<file path="src/rtl/mips_mem_arbiter.sv">
// Round-robin arbiter sharing one AXI-Lite master port among NUM_REQ requesters.
// Optional per-requester wait counters when MIPS_MEM_ARB_PERF_EN is defined.
module mips_mem_arbiter #(
  parameter int NUM_REQ = 2,
  parameter int ADDR_W  = 32
) (
  input  logic                      mips_cpu_clk,
  input  logic                      mips_axi_if_resetn,
  input  logic [NUM_REQ-1:0]        req_valid,
  input  logic [NUM_REQ-1:0]        req_we,
  input  logic [NUM_REQ*ADDR_W-1:0] req_addr,
  input  logic [NUM_REQ*32-1:0]     req_wdata,
  input  logic [NUM_REQ*4-1:0]      req_wstrb,
  output logic [NUM_REQ-1:0]        req_ready,
  output logic [NUM_REQ-1:0]        resp_valid,
  output logic [31:0]               resp_rdata,
  output logic                      resp_err,
  output logic [ADDR_W-1:0]         axi_araddr,
  output logic                      axi_arvalid,
  input  logic                      axi_arready,
  input  logic [31:0]               axi_rdata,
  input  logic [1:0]                axi_rresp,
  input  logic                      axi_rvalid,
  output logic                      axi_rready,
  output logic [ADDR_W-1:0]         axi_awaddr,
  output logic                      axi_awvalid,
  input  logic                      axi_awready,
  output logic [31:0]               axi_wdata,
  output logic [3:0]                axi_wstrb,
  output logic                      axi_wvalid,
  input  logic                      axi_wready,
  input  logic [1:0]                axi_bresp,
  input  logic                      axi_bvalid,
  output logic                      axi_bready
`ifdef MIPS_MEM_ARB_PERF_EN
  ,
  output logic [NUM_REQ*32-1:0]     arb_wait_cnt
`endif
);

  localparam int IDX_W = (NUM_REQ > 1) ? $clog2(NUM_REQ) : 1;

  typedef enum logic [2:0] {
    S_IDLE,
    S_RD_ADDR,
    S_RD_DATA,
    S_WR_REQ,
    S_WR_RESP
  } state_t;

  state_t               state_q;
  logic [IDX_W-1:0]     rr_ptr_q;
  logic [IDX_W-1:0]     gnt_q;
  logic [NUM_REQ-1:0]   resp_valid_q;
  logic [31:0]          resp_rdata_q;
  logic                 resp_err_q;
  logic [ADDR_W-1:0]    araddr_q;
  logic                 arvalid_q;
  logic                 rready_q;
  logic [ADDR_W-1:0]    awaddr_q;
  logic                 awvalid_q;
  logic [31:0]          wdata_q;
  logic [3:0]           wstrb_q;
  logic                 wvalid_q;
  logic                 bready_q;
  logic                 aw_done_q;
  logic                 w_done_q;

  logic                 grant_found;
  logic [IDX_W-1:0]     grant_idx;
  logic [IDX_W:0]       cand;
  logic [NUM_REQ-1:0]   grant_oh;
  logic [IDX_W-1:0]     rr_ptr_d;
  logic                 aw_hs;
  logic                 w_hs;

  // Search from rr_ptr upward with wrap-around; first pending requester wins.
  always_comb begin
    grant_found = 1'b0;
    grant_idx   = '0;
    cand        = '0;
    for (int k = 0; k < NUM_REQ; k++) begin
      cand = {1'b0, rr_ptr_q} + (IDX_W+1)'(k);
      if (cand >= (IDX_W+1)'(NUM_REQ)) begin
        cand = cand - (IDX_W+1)'(NUM_REQ);
      end
      if (!grant_found && req_valid[cand[IDX_W-1:0]]) begin
        grant_found = 1'b1;
        grant_idx   = cand[IDX_W-1:0];
      end
    end
  end

  always_comb begin
    grant_oh = '0;
    if (grant_found) begin
      grant_oh = NUM_REQ'(1) << grant_idx;
    end
  end

  always_comb begin
    if (grant_idx == IDX_W'(NUM_REQ - 1)) begin
      rr_ptr_d = '0;
    end else begin
      rr_ptr_d = grant_idx + IDX_W'(1);
    end
  end

  // The acceptance pulse is combinational so the requester sees it in the grant cycle.
  assign req_ready = (state_q == S_IDLE && mips_axi_if_resetn) ? grant_oh : '0;

  assign aw_hs = awvalid_q && axi_awready;
  assign w_hs  = wvalid_q && axi_wready;

  always_ff @(posedge mips_cpu_clk or negedge mips_axi_if_resetn) begin
    if (!mips_axi_if_resetn) begin
      state_q      <= S_IDLE;
      rr_ptr_q     <= '0;
      gnt_q        <= '0;
      resp_valid_q <= '0;
      resp_rdata_q <= '0;
      resp_err_q   <= 1'b0;
      araddr_q     <= '0;
      arvalid_q    <= 1'b0;
      rready_q     <= 1'b0;
      awaddr_q     <= '0;
      awvalid_q    <= 1'b0;
      wdata_q      <= '0;
      wstrb_q      <= '0;
      wvalid_q     <= 1'b0;
      bready_q     <= 1'b0;
      aw_done_q    <= 1'b0;
      w_done_q     <= 1'b0;
    end else begin
      resp_valid_q <= '0;
      case (state_q)
        S_IDLE: begin
          if (grant_found) begin
            gnt_q    <= grant_idx;
            rr_ptr_q <= rr_ptr_d;
            if (req_we[grant_idx]) begin
              awaddr_q  <= req_addr[grant_idx*ADDR_W +: ADDR_W];
              wdata_q   <= req_wdata[grant_idx*32 +: 32];
              wstrb_q   <= req_wstrb[grant_idx*4 +: 4];
              awvalid_q <= 1'b1;
              wvalid_q  <= 1'b1;
              aw_done_q <= 1'b0;
              w_done_q  <= 1'b0;
              state_q   <= S_WR_REQ;
            end else begin
              araddr_q  <= req_addr[grant_idx*ADDR_W +: ADDR_W];
              arvalid_q <= 1'b1;
              state_q   <= S_RD_ADDR;
            end
          end
        end
        S_RD_ADDR: begin
          if (axi_arready) begin
            arvalid_q <= 1'b0;
            rready_q  <= 1'b1;
            state_q   <= S_RD_DATA;
          end
        end
        S_RD_DATA: begin
          if (axi_rvalid) begin
            rready_q     <= 1'b0;
            resp_valid_q <= NUM_REQ'(1) << gnt_q;
            resp_rdata_q <= axi_rdata;
            resp_err_q   <= |axi_rresp;
            state_q      <= S_IDLE;
          end
        end
        S_WR_REQ: begin
          if (aw_hs) begin
            awvalid_q <= 1'b0;
            aw_done_q <= 1'b1;
          end
          if (w_hs) begin
            wvalid_q <= 1'b0;
            w_done_q <= 1'b1;
          end
          // AW and W may complete in either order or together.
          if ((aw_done_q || aw_hs) && (w_done_q || w_hs)) begin
            bready_q <= 1'b1;
            state_q  <= S_WR_RESP;
          end
        end
        S_WR_RESP: begin
          if (axi_bvalid) begin
            bready_q     <= 1'b0;
            resp_valid_q <= NUM_REQ'(1) << gnt_q;
            resp_err_q   <= |axi_bresp;
            state_q      <= S_IDLE;
          end
        end
        default: begin
          state_q <= S_IDLE;
        end
      endcase
    end
  end

  assign resp_valid  = resp_valid_q;
  assign resp_rdata  = resp_rdata_q;
  assign resp_err    = resp_err_q;
  assign axi_araddr  = araddr_q;
  assign axi_arvalid = arvalid_q;
  assign axi_rready  = rready_q;
  assign axi_awaddr  = awaddr_q;
  assign axi_awvalid = awvalid_q;
  assign axi_wdata   = wdata_q;
  assign axi_wstrb   = wstrb_q;
  assign axi_wvalid  = wvalid_q;
  assign axi_bready  = bready_q;

`ifdef MIPS_MEM_ARB_PERF_EN
  logic [NUM_REQ*32-1:0] wait_cnt_q;

  // Counts cycles a requester is pending but not accepted; wraps naturally.
  always_ff @(posedge mips_cpu_clk or negedge mips_axi_if_resetn) begin
    if (!mips_axi_if_resetn) begin
      wait_cnt_q <= '0;
    end else begin
      for (int i = 0; i < NUM_REQ; i++) begin
        if (req_valid[i] && !req_ready[i]) begin
          wait_cnt_q[i*32 +: 32] <= wait_cnt_q[i*32 +: 32] + 32'd1;
        end
      end
    end
  end

  assign arb_wait_cnt = wait_cnt_q;
`endif

endmodule
</file>
<file path="config.mk">
export PLATFORM = ihp-sg13g2
export DESIGN_NAME = mips_mem_arbiter
export DESIGN_NICKNAME = d
export VERILOG_FILES = /design/src/rtl/mips_mem_arbiter.sv
export SDC_FILE = /design/constraint.sdc
export NUM_CORES = 1
export LEC_CHECK = 0
export BUFFER_PORTS_ARGS = -buffer_cell sg13g2_buf_2
export CORE_UTILIZATION = 40
export DETAILED_ROUTE_END_ITERATION = 10
export PLACE_DENSITY = 0.8
export SLEW_MARGIN = 20
export SYNTH_ARGS = -nofsm -noshare
export SYNTH_HDL_FRONTEND = slang
export SYNTH_SLANG_ARGS = --single-unit
</file>
<file path="constraint.sdc">
create_clock -name mips_cpu_clk -period 1.3 [get_ports mips_cpu_clk]
set_input_delay 0.065 -clock mips_cpu_clk [delete_from_list [all_inputs] [get_ports mips_cpu_clk]]
set_output_delay 0.065 -clock mips_cpu_clk [all_outputs]
set_load 0.05 [all_outputs]
</file>
# Yosys cells after proc, flatten, opt, wreduce, memory -nomap -nowiden
# Cells that the tools add are included.
# word_totals
ff_bits	147
output_inout_bits	142
in_bits	183
elab_cells	122
# op_classes
muxes	50
n_bitwise	1
shifts	5
eq_ne	13
n_addsub	4
magnitude_cmp	5
n_reduce_logical	27
# ops
operator	count
indexed part select 64 x 7 -> 32 bit	2
two-way mux 1 bit	30
inequality test 2 bit, second input constant	8
case mux 1 bit (2 select lines)	8
two-way mux 3 bit	5
case mux 3 bit (5 select lines)	1
AND reduction 3 bit	5
AND reduction 4 bit	3
two-way mux 2 bit	5
nonzero test 2 bit	5
indexed part select 8 x 4 -> 4 bit	1
== test 3 x 2 -> 1 bit, second input constant	2
less-than comparator 1 x 2 -> 1 bit, second input constant	3
logical AND 1 bit	5
AND reduction 5 bit	1
case mux 2 bit (2 select lines)	1
AND reduction 2 bit	2
OR reduction 2 bit	2
<< shifter 1 x 1 -> 2 bit, first input constant	2
== test 3 x 1 -> 1 bit, second input constant	1
== test 3 bit, second input constant	1
logical NOT 3 bit	1
adder 1 x 1 -> 2 bit, second input constant	1
>= comparator 1 x 2 -> 1 bit, second input constant	1
7 further kinds	9

# Logic depth before layout (Yosys ltp)
# Gate-level depths: netlist (run 1).
# logic_depth
depth_word	13
depth_mapped	9
ltp_nobuf	4

# Least setup slack after synthesis (run 1)
# No wires, ideal clock.
# synth_timing
kind	register to register
from	register state_q[2]
to	register awaddr_q[11] (netlist: axi_awaddr[11])
setup_ns	0.123
synth_period_minus_slack_ns	1.172
path_stages_with_launch	10
setup_slack_ns	0.128
path_buffers	5
arrival_time_ns	1.049
required_ns	1.177
path_cell_list	dfrbpq_1 buf_16 nor3_2 o21ai_1 buf_4 a21oi_2 buf_8 buf_16 buf_16 mux2_1
# synth_between
elab_chain_len	2
# synth_lines
element	line	rtl
start: declaration	51	state_t state_q;
start signal: assignment	117	state_q <= S_IDLE;
start signal: assignment	149	state_q <= S_WR_REQ;
start signal: assignment	153	state_q <= S_RD_ADDR;
logical NOT 3 bit	136	case (state_q)
AND reduction 3 bit (no line)	-	
end signal: assignment	142	awaddr_q <= req_addr[grant_idx*ADDR_W +: ADDR_W];
end: declaration	60	logic [ADDR_W-1:0] awaddr_q;
# Every way passes these cells.
# A chain may end at the register's enable or synchronous reset.

# Final worst setup path (run 1)
# layout_timing
from	input port req_valid[0]
to	output port req_ready[0]
# layout_between
elab_chain_len	9
elab_cells_between_ends	13
classes_between	shift: 1; mux: 10; reduce/logical: 2
# layout_lines
element	line	rtl
start: declaration	9	input logic [NUM_REQ-1:0] req_valid,
two-way mux 1 bit (implied by the code) (2 in series)	87	if (!grant_found && req_valid[cand[IDX_W-1:0]]) begin
two-way mux 1 bit	87	
logical NOT 1 bit	87	
logical AND 1 bit	87	
two-way mux 1 bit	87	
<< shifter 1 x 1 -> 2 bit	97	grant_oh = NUM_REQ'(1) << grant_idx;
two-way mux 2 bit (*)	96	if (grant_found) begin
two-way mux 2 bit (*)	110	assign req_ready = (state_q == S_IDLE && mips_axi_if_resetn) ? grant_oh : '0;
end: declaration	14	output logic [NUM_REQ-1:0] req_ready,
# Every way passes the cells marked *; elsewhere a longest branch is shown, timed or not. The select of a mux whose other input is x is not followed.

==> impl_metrics.env, run 1 <==
export IMPL_status="finished with violations"
export IMPL_violations="max-fanout violations"
export IMPL_tightest_slew_ns=0.259
export IMPL_required_ns=1.24
export IMPL_setup_violations=0
export IMPL_multi_input_area_mm2=0.00433
export IMPL_min_period_ns=1.24
export IMPL_yosysTopAreaCell="dfrbpq_1"
export IMPL_ys_types=26
export IMPL_clkTransAtPathRegs_ns=0.02
export IMPL_hold_depth=3
export IMPL_cp_max_fo=8
export IMPL_antennaDiodeCount=0
export IMPL_ff_latch_area_mm2=0.00720
export IMPL_n_tap_cell=0
export IMPL_synth_seq_cells=147
export IMPL_first_iter_violations=322
export IMPL_std_cell_rows=45
export IMPL_grt_pass1_vias=6211
export IMPL_cts_root_buffer="buf_8"
export IMPL_htree_levels=5
export IMPL_end_kind="output port"
export IMPL_cellLeakagePower_nw=858
export IMPL_ff2ff_path_depth=5
export IMPL_clockBufferDepth=3
export IMPL_gr_total_overflow=0
export IMPL_start_util_pct=41.2
export IMPL_drv_cap=0
export IMPL_ios=325
export IMPL_fillers=1248
export IMPL_wl_per_cell_um=33.7
export IMPL_io_buffer_count=324
export IMPL_grt_usage_pct=10.3
export IMPL_die_h_um=209
export IMPL_dr_total_vias=5775
export IMPL_critPathLaunchType="primary input"
export IMPL_netlist_area_mm2=0.0122
export IMPL_worstSkewPairLatency_ns=0.37
export IMPL_wl_metal2_um=18700
export IMPL_syn_nets=637
export IMPL_gp_congestion=0.613
export IMPL_wl_metal4_um=1620
export IMPL_dieWidth_um=209
export IMPL_slew_violations=0
export IMPL_synth_avg_cell_area_um2=26.8
export IMPL_antenna_found_initial=0
export IMPL_fin_crit_sh_pct=95.3
export IMPL_via_per_inst=5.56
export IMPL_finalClockSkew_ns=0.00440
export IMPL_final_core_util_pct=65.6
export IMPL_tns_ns=0
export IMPL_cts_sinks=147
export IMPL_critical_path_arrival_ns=1.17
export IMPL_drc=0
export IMPL_ir_worst_vdd_uv=12800
export IMPL_yosysTopAreaCellShare_pct=59.2
export IMPL_total_power_w=0.0245
export IMPL_firstDrtPassIters=5
export IMPL_drt_wl_total_um=35000
export IMPL_slew_limit_headroom_pct=89.7
export IMPL_crit_type="primary input to output port"
export IMPL_area_growth_pct=59.5
export IMPL_yosysWarningCount=1
export IMPL_drv_fanout=1
export IMPL_top_layer="Metal5"
export IMPL_ys_seq_area_share_pct=59.2
export IMPL_timing_reg2reg_setup_slack_ns=0.07
export IMPL_fmaxAchievable_ghz=0.807
export IMPL_yosys_top_cells_area="dfrbpq_1 (59%), mux2_1 (30%), buf_16 (2.6%), buf_8 (1.2%), buf_2 (0.75%)"
export IMPL_dieArea_mm2=0.0439
export IMPL_cts_tree="done"
export IMPL_grt_pass1_wl_um=50000
export IMPL_postSynthCellCount=454
export IMPL_hpwl_um=23300
export IMPL_grt_max_degree=17
export IMPL_power_density_mw_per_mm2=1260
export IMPL_ant_nets=0
export IMPL_coreArea_mm2=0.0296
export IMPL_holdCritPathClass="primary input to register"
export IMPL_synth_flop_cell="dfrbpq_1"
export IMPL_rsz0062_at_grt="false"
export IMPL_nets=1210
export IMPL_numCtsBuffers=49
export IMPL_wl_metal3_um=14700
export IMPL_hold_viol=0
export IMPL_drive_gt1_share_pct=39.9
## per-stage QoR
stage | setup slack [ns] | cells | instance area (µm²) | hold slack [ns]
after floorplan | 0.128 | 454 | 12200 | 0.146
after global placement | 0.110 | 821 | 15200 | 0.242
after detailed placement | 0.0954 | 821 | 15200 | 0.241
after CTS | 0.00861 | 1035 | 19300 | 0.00118
after global routing | 0.0196 | 1038 | 19400 | 0.00890
final | 0.0606 | 1038 | 19400 | 0.0135
## cells by family after synthesis
group / Yosys count / share of synthesized area [%]
DFF: 147 / 59.2
and+or+nand+nor: 44 / 3.34
AOI/OAI and AO/OA: 24 / 2.01
buffers and inverters: 37 / 5.34
muxes: 202 / 30.1
## cells in the final DEF (no fill, tap or decap)
| cell | n |
|---|---|
| nor3_1 | 4 |
| and3_1 | 2 |
| mux2_1 | 202 |
| or2_1 | 3 |
| a21oi_1 | 7 |
| nor3_2 | 2 |
| dfrbpq_1 | 145 |
| nand3b_1 | 1 |
| inv_1 | 22 |
| or3_1 | 1 |
| nor2_1 | 3 |
| buf_2 | 341 |
| nor2b_1 | 6 |
| and2_1 | 3 |
| buf_4 | 7 |
| dfrbpq_2 | 2 |
| a21oi_2 | 1 |
| dlygate4sd3_1 | 155 |
| nor2_2 | 1 |
| nand2_1 | 5 |
| nand3_1 | 6 |
| buf_8 | 44 |
| o21ai_1 | 9 |
| a22oi_1 | 2 |
| buf_1 | 36 |
| nor4_1 | 1 |
| buf_16 | 16 |
| nand2b_1 | 6 |
| a21o_1 | 5 |
## layer usage
metal,GRT usage (%),vias to the layer above
Metal1,-,2898
Metal2,26.2,2695
Metal3,15.6,180
Metal4,0.510,2
Metal5,0,-
## cell type report
class	count	share of cell area [%]
clock buffers	49	7.75
flip-flops and latches	147	37.1
repair buffers	550	32.2
inverters	9	0.252
multi-input cells	270	22.3
clock inverters	13	0.365
## power by group
group          internal [W]  switching, W
Combinational       0.00363       0.00558
Sequential          0.00923      0.000815
Clock               0.00367       0.00156
## repair_timing
item / 4_1_cts / 5_1_grt
hold endpoints to repair: 118 / 2
hold buffers: 151 / 4
resized for setup: 7 / 10
pin swaps: 0 / 1
endpoints found under the setup margin: 2 / 18
setup buffers: 1 / 0
## synth_stat cells, types with 2 or more instances
cell and number:
mux2_1 202, dfrbpq_1 147, buf_2 10, inv_1 9
o21ai_1 9, a21oi_1 7, buf_16 7, buf_8 6
nand2b_1 6, nand3_1 6, nor2b_1 6, a21o_1 5
nand2_1 5, nor3_1 5, nor2_1 4, and2_1 3
buf_1 3, or2_1 3, a22oi_1 2, and3_1 2
buf_4 2
## flip-flops by register name (all words and copies together), names as in the netlist, 2 cells and up
| register | cells |
|---|---|
| axi_wdata | 32 |
| resp_rdata | 32 |
| state_q | 3 |
| axi_awaddr | 32 |
| axi_wstrb | 4 |
| axi_araddr | 32 |
| resp_valid | 2 |
## worst paths after layout
kind / startpoint / to
worst max-delay path: req_valid[0] / req_ready[0]
worst min-delay path: req_addr[39] / axi_araddr[7]
worst max register to register: state_q[0] / axi_rready
worst min register to register: gnt_q / resp_valid[0]
max in group asynchronous: mips_axi_if_resetn / resp_rdata[23]
min in group asynchronous: mips_axi_if_resetn / rr_ptr_q
## critical path, cell delays in order
cell and delay (ns):
dlygate4sd3_1 0.35, buf_2 0.11, nor2b_1 0.15, nor2_2 0.09
buf_8 0.10, buf_8 0.09, nor3_2 0.11, buf_8 0.12
Power figures use the tool's default switching activity.
==> inputs of run 2 (changes only) <==
--- a/config.mk
+++ b/config.mk
@@ -8,7 +8,8 @@
 export BUFFER_PORTS_ARGS = -buffer_cell sg13g2_buf_2
 export CORE_UTILIZATION = 40
 export DETAILED_ROUTE_END_ITERATION = 10
-export PLACE_DENSITY = 0.8
+export HOLD_SLACK_MARGIN = 0.05
+export PLACE_DENSITY_LB_ADDON = 0.15
 export SLEW_MARGIN = 20
 export SYNTH_ARGS = -nofsm -noshare
 export SYNTH_HDL_FRONTEND = slang
==> impl_metrics.env, run 2 (synthesis gave the netlist of run 1 again) <==
export IMPL_status="finished with violations"
export IMPL_violations="max-fanout violations"
export IMPL_fin_crit_sh_pct=94.7
export IMPL_drv_cap=0
export IMPL_crit_chain="nor2b_2 > nor2_2 > buf_8 > mux2_1 > dlygate4sd3_1 > mux2_1"
export IMPL_grt_usage_pct=10.6
export IMPL_worstSkewPairLatency_ns=0.37
export IMPL_final_cell_mix="buf_2 (338), mux2_1 (202), dlygate4sd3_1 (182)"
export IMPL_drv_fanout=1
export IMPL_rsz0062_at_grt="false"
export IMPL_holdCritPathClass="primary input to register"
export IMPL_hold_depth=4
export IMPL_ir_worst_vdd_uv=16700
export IMPL_firstDrtPassIters=4
export IMPL_die_h_um=209
export IMPL_std_cell_rows=45
export IMPL_final_core_util_pct=67.2
export IMPL_clkTransAtPathRegs_ns=0.03
export IMPL_cpMostUsedCell="mux2_1"
export IMPL_ff_latch_area_mm2=0.00720
export IMPL_power_density_mw_per_mm2=1240
export IMPL_gp_congestion=0.594
export IMPL_end_kind="register"
export IMPL_multi_input_area_mm2=0.00433
export IMPL_n_tap_cell=0
export IMPL_critPathLaunch="rr_ptr_q"
export IMPL_area_growth_pct=63.3
export IMPL_drt_wl_total_um=35800
export IMPL_slew_limit_headroom_pct=87.8
export IMPL_cp_num_buf_inv=2
export IMPL_cts_sinks=147
export IMPL_dieWidth_um=209
export IMPL_ant_nets=0
export IMPL_ios=325
export IMPL_grt_pass1_vias=6609
export IMPL_fmaxAchievable_ghz=0.812
export IMPL_fillers=1204
export IMPL_hpwl_um=24100
export IMPL_antenna_found_initial=0
export IMPL_finalClockSkew_ns=0.0103
export IMPL_final_common_cell="buf_2"
export IMPL_setup_violations=0
export IMPL_rr_endpoint="axi_wstrb[0]"
export IMPL_htree_levels=5
export IMPL_via_per_inst=5.58
export IMPL_hp_start="req_valid[1]"
export IMPL_wl_per_cell_um=33.4
export IMPL_cpLargestDelayFamily="buffers and inverters"
export IMPL_holdWs_ns=0.0689
export IMPL_cellLeakagePower_nw=845
export IMPL_cts_root_buffer="buf_8"
export IMPL_first_iter_violations=269
export IMPL_nets=1243
export IMPL_critical_path_arrival_ns=1.48
export IMPL_grt_max_degree=17
export IMPL_dr_total_vias=5980
export IMPL_grt_pass1_wl_um=52100
export IMPL_cpPeakStageDelay_ns=0.38
export IMPL_timing_reg2reg_setup_slack_ns=0.07
export IMPL_antennaDiodeCount=0
export IMPL_tightest_slew_ns=0.306
export IMPL_total_power_w=0.0247
export IMPL_cp_max_fo=8
export IMPL_numCtsBuffers=49
export IMPL_ff2ff_path_depth=6
export IMPL_hold_end="state_q[1]"
export IMPL_gr_total_overflow=0
export IMPL_coreArea_mm2=0.0296
export IMPL_dieArea_mm2=0.0439
export IMPL_hold_viol=0
export IMPL_tns_ns=0
export IMPL_drive_gt1_share_pct=38.3
export IMPL_io_buffer_count=324
export IMPL_r2r_start="rr_ptr_q"
export IMPL_critPathLaunchType="register"
export IMPL_cts_tree="done"
export IMPL_required_ns=1.55
export IMPL_min_period_ns=1.23
export IMPL_slew_violations=0
export IMPL_drc=0
export IMPL_cpMaxStageDelayCell="dlygate4sd3_1"
export IMPL_crit_type="register to register"
export IMPL_clockBufferDepth=3
export IMPL_start_util_pct=41.2
run 2: timing repair:
item                                    CTS  global route
gates resized for setup                   9             6
pin swaps                                 1             2
endpoints found under the hold margin   151             3
endpoints found under the setup margin    2             4
hold buffers                            178             4
setup buffers                             0             2
run 2: through the flow:
step	cells	setup slack (ns)	cell area, µm²
after floorplan	454	0.128	12200
after global placement	825	0.0906	15200
after detailed placement	825	0.0488	15200
after CTS	1065	0.00308	19800
after global routing	1071	0.00263	19900
final	1071	0.0683	19900
run 2: power by group:
part | internal (W) | switching (W) | total [W]
clock network | 0.00367 | 0.00163 | 0.00530
logic | 0.00367 | 0.00564 | 0.00931
registers | 0.00923 | 0.000816 | 0.0100
run 2: how the worst max path moves through the flow:
stage | to | slack [ns] | cells past startpoint
finish | axi_wstrb[0] | 0.07 | 6
floorplan | axi_awaddr[11] | 0.13 | 9
detailed placement | axi_wdata[10] | 0.05 | 6
global placement | axi_wdata[7] | 0.09 | 6
global route | req_ready[1] | 0.003 | 6
CTS | req_ready[1] | 0.003 | 6
run 2: final cells by class:
cell class,instances,area share [%]
clock inverters,13,0.356
repair buffers,583,33.8
flip-flops and latches,147,36.3
multi-input cells,270,21.8
clock buffers,49,7.57
inverters,9,0.247
run 2: tightest hold or removal path: cells and delay by family:
kind                   cells  cell delay [ns]
AO/OA/AOI/OAI              2             0.18
buffers and inverters      1             0.09
AND/OR/NAND/NOR            1             0.04
run 2: per-layer routing:
| layer | wire (µm) | vias up | GRT usage, % |
|---|---|---|---|
| Metal5 | 0 | - | 0 |
| Metal2 | 18700 | 2899 | 25.9 |
| Metal1 | - | 2965 | - |
| Metal4 | 914 | 0 | 0.520 |
| Metal3 | 16200 | 116 | 17.0 |
==> inputs of run 3 (changes only) <==
--- a/config.mk
+++ b/config.mk
@@ -6,8 +6,10 @@
 export NUM_CORES = 1
 export LEC_CHECK = 0
 export BUFFER_PORTS_ARGS = -buffer_cell sg13g2_buf_2
+export CORE_MARGIN = 22
 export CORE_UTILIZATION = 40
 export DETAILED_ROUTE_END_ITERATION = 10
+export GPL_TIMING_DRIVEN = 0
 export HOLD_SLACK_MARGIN = 0.05
 export PLACE_DENSITY_LB_ADDON = 0.15
 export SLEW_MARGIN = 20
==> constraint.sdc (replaced) <==
create_clock -name mips_cpu_clk -period 1.3 [get_ports mips_cpu_clk]
set_input_delay 0.065 -clock mips_cpu_clk [delete_from_list [all_inputs] [get_ports mips_cpu_clk]]
set_output_delay 0.065 -clock mips_cpu_clk [all_outputs]
set_load 0.01 [all_outputs]
==> impl_metrics.env, run 3 (synthesis gave the netlist of run 1 again) <==
export IMPL_critical_path_arrival_ns=1.51
export IMPL_slew_limit_headroom_pct=87.7
export IMPL_final_common_cell="buf_2"
export IMPL_gr_total_overflow=0
export IMPL_cts_sinks=147
export IMPL_cts_root_buffer="buf_8"
export IMPL_cpPeakStageDelay_ns=0.41
export IMPL_numCtsBuffers=49
export IMPL_hold_depth=4
export IMPL_p_seq_share_pct=45.1
export IMPL_crit_type="register to register"
export IMPL_final_cell_mix="buf_2 (341), mux2_1 (202), dlygate4sd3_1 (180)"
export IMPL_critPathLaunchType="register"
export IMPL_grt_pass1_wl_um=55500
export IMPL_ios=325
export IMPL_pwr_share_comb_pct=31.0
export IMPL_drt_wl_total_um=38800
export IMPL_min_period_ns=1.26
export IMPL_wl_per_cell_um=35.8
export IMPL_crit_chain="nor2b_2 > nor2_2 > buf_8 > buf_16 > mux2_1 > dlygate4sd3_1 > mux2_1"
export IMPL_sw_frac_of_total_pct=23.6
export IMPL_dieWidth_um=218
export IMPL_die_h_um=218
export IMPL_cp_max_fo=5
export IMPL_switchingPower_w=0.00525
export IMPL_via_per_inst=5.54
export IMPL_drv_fanout=1
export IMPL_ant_nets=0
export IMPL_holdWs_ns=0.0586
export IMPL_io_buffer_count=323
export IMPL_slew_violations=0
export IMPL_ir_worst_vdd_uv=11200
export IMPL_rsz0062_at_grt="true"
export IMPL_ff2ff_path_depth=7
export IMPL_dr_total_vias=5997
export IMPL_antennaDiodeCount=0
export IMPL_required_ns=1.55
export IMPL_wl_metal3_um=17500
export IMPL_fin_crit_sh_pct=96.9
export IMPL_cpMostUsedCell="mux2_1"
export IMPL_firstDrtPassIters=6
export IMPL_status="finished with violations"
export IMPL_cpMaxStageDelayCell="dlygate4sd3_1"
export IMPL_clkPwrFrac_pct=23.9
export IMPL_dieArea_mm2=0.0477
export IMPL_clockBufferDepth=3
export IMPL_dp_cells=827
export IMPL_drive_gt1_share_pct=40.0
export IMPL_hpwl_um=26600
export IMPL_gp_congestion=0.629
export IMPL_intPower_w=0.0170
export IMPL_antenna_found_initial=0
export IMPL_std_cell_rows=45
export IMPL_nets=1254
export IMPL_fillers=1178
export IMPL_holdCritPathClass="primary input to register"
export IMPL_total_power_w=0.0223
export IMPL_tightest_slew_ns=0.309
export IMPL_end_kind="register"
export IMPL_cellLeakagePower_nw=827
export IMPL_cts_tree="done"
export IMPL_fmaxAchievable_ghz=0.794
export IMPL_wl_metal4_um=883
export IMPL_area_growth_pct=68.3
export IMPL_top_layer="Metal4"
export IMPL_hold_viol=0
export IMPL_grt_usage_pct=10.7
export IMPL_violations="max-fanout violations"
export IMPL_coreArea_mm2=0.0296
export IMPL_first_iter_violations=243
export IMPL_grt_pass1_vias=6702
export IMPL_clkTransAtPathRegs_ns=0.03
export IMPL_start_util_pct=41.1
export IMPL_htree_levels=5
export IMPL_finalClockSkew_ns=0.00824
export IMPL_setup_violations=0
export IMPL_grt_max_degree=17
export IMPL_final_core_util_pct=69.1
export IMPL_wl_metal2_um=20300
export IMPL_power_density_mw_per_mm2=1090
export IMPL_drc=0
export IMPL_drv_cap=0
export IMPL_final_cells=1082
export IMPL_n_tap_cell=0
export IMPL_worstSkewPairLatency_ns=0.37
## run 3: cell types whose count changed in the layout (fill, tap and decap cells not counted), sizes merged
cell         before  now
buf             450  463
dlygate4sd3     182  180
## run 3: cell type report
class / count / area [µm²] / area share (%)
clock inverters: 13 / 70.8 / 0.345
flip-flops and latches: 147 / 7210 / 35.2
repair buffers: 568 / 6740 / 32.9
multi-input cells: 270 / 4340 / 21.2
clock buffers: 49 / 1500 / 7.34
inverters: 9 / 49.0 / 0.239
plain buffers: 26 / 572 / 2.79
## run 3: final timing paths
kind | from | to | slack [ns]
max in group asynchronous | mips_axi_if_resetn | resp_rdata[8] | 0.48
worst min-delay path | axi_bresp[0] | resp_err | 0.06
worst max register to register | rr_ptr_q | axi_awaddr[31] | 0.04
worst max-delay path | rr_ptr_q | axi_awaddr[31] | 0.04
min in group asynchronous | mips_axi_if_resetn | resp_rdata[6] | 0.25
worst min register to register | gnt_q | resp_valid[0] | 0.30
## run 3: power by group through the flow
stage | Combinational, W | Clock [W] | Sequential, W
after detailed placement | 0.00610 | 0 | 0.0100
after floorplan | 0.00289 | 0 | 0.0103
after global routing | 0.00735 | 0.00556 | 0.0102
after global placement | 0.00591 | 0 | 0.00997
after CTS | 0.00674 | 0.00531 | 0.0100
final | 0.00691 | 0.00532 | 0.0100
## run 3: critical path: cells and delay by family (launching register included)
family / cells / cell delay [ns]
buf+inv: 3 / 0.57
flops: 1 / 0.20
mux: 2 / 0.27
simple gates: 2 / 0.10
## run 3: metrics by stage
| stage | setup WS, ns | TNS [ns] | instance area, µm² |
|---|---|---|---|
| floorplan | 0.129 | 0 | 12200 |
| global placement | -0.808 | -112.44 | 15100 |
| detailed placement | -0.816 | -45.92 | 15500 |
| CTS | 0.000902 | 0 | 20300 |
| global route | -0.00743 | -0.00776 | 20500 |
| finish | 0.0400 | 0 | 20500 |
## run 3: layer usage
| metal | vias to the layer above | GRT usage [%] |
|---|---|---|
| Metal1 | 2995 | - |
| Metal3 | 108 | 17.3 |
| Metal4 | 0 | 0.696 |
| Metal5 | - | 0 |
| Metal2 | 2894 | 25.7 |
## run 3: what timing repair did
item                       4_1_cts  5_1_grt
setup buffers                   11        6
setup endpoints to repair      133      103
gates resized for setup         44       26
hold endpoints to repair       146        1
pin swaps                        1        3
hold buffers                   180        1
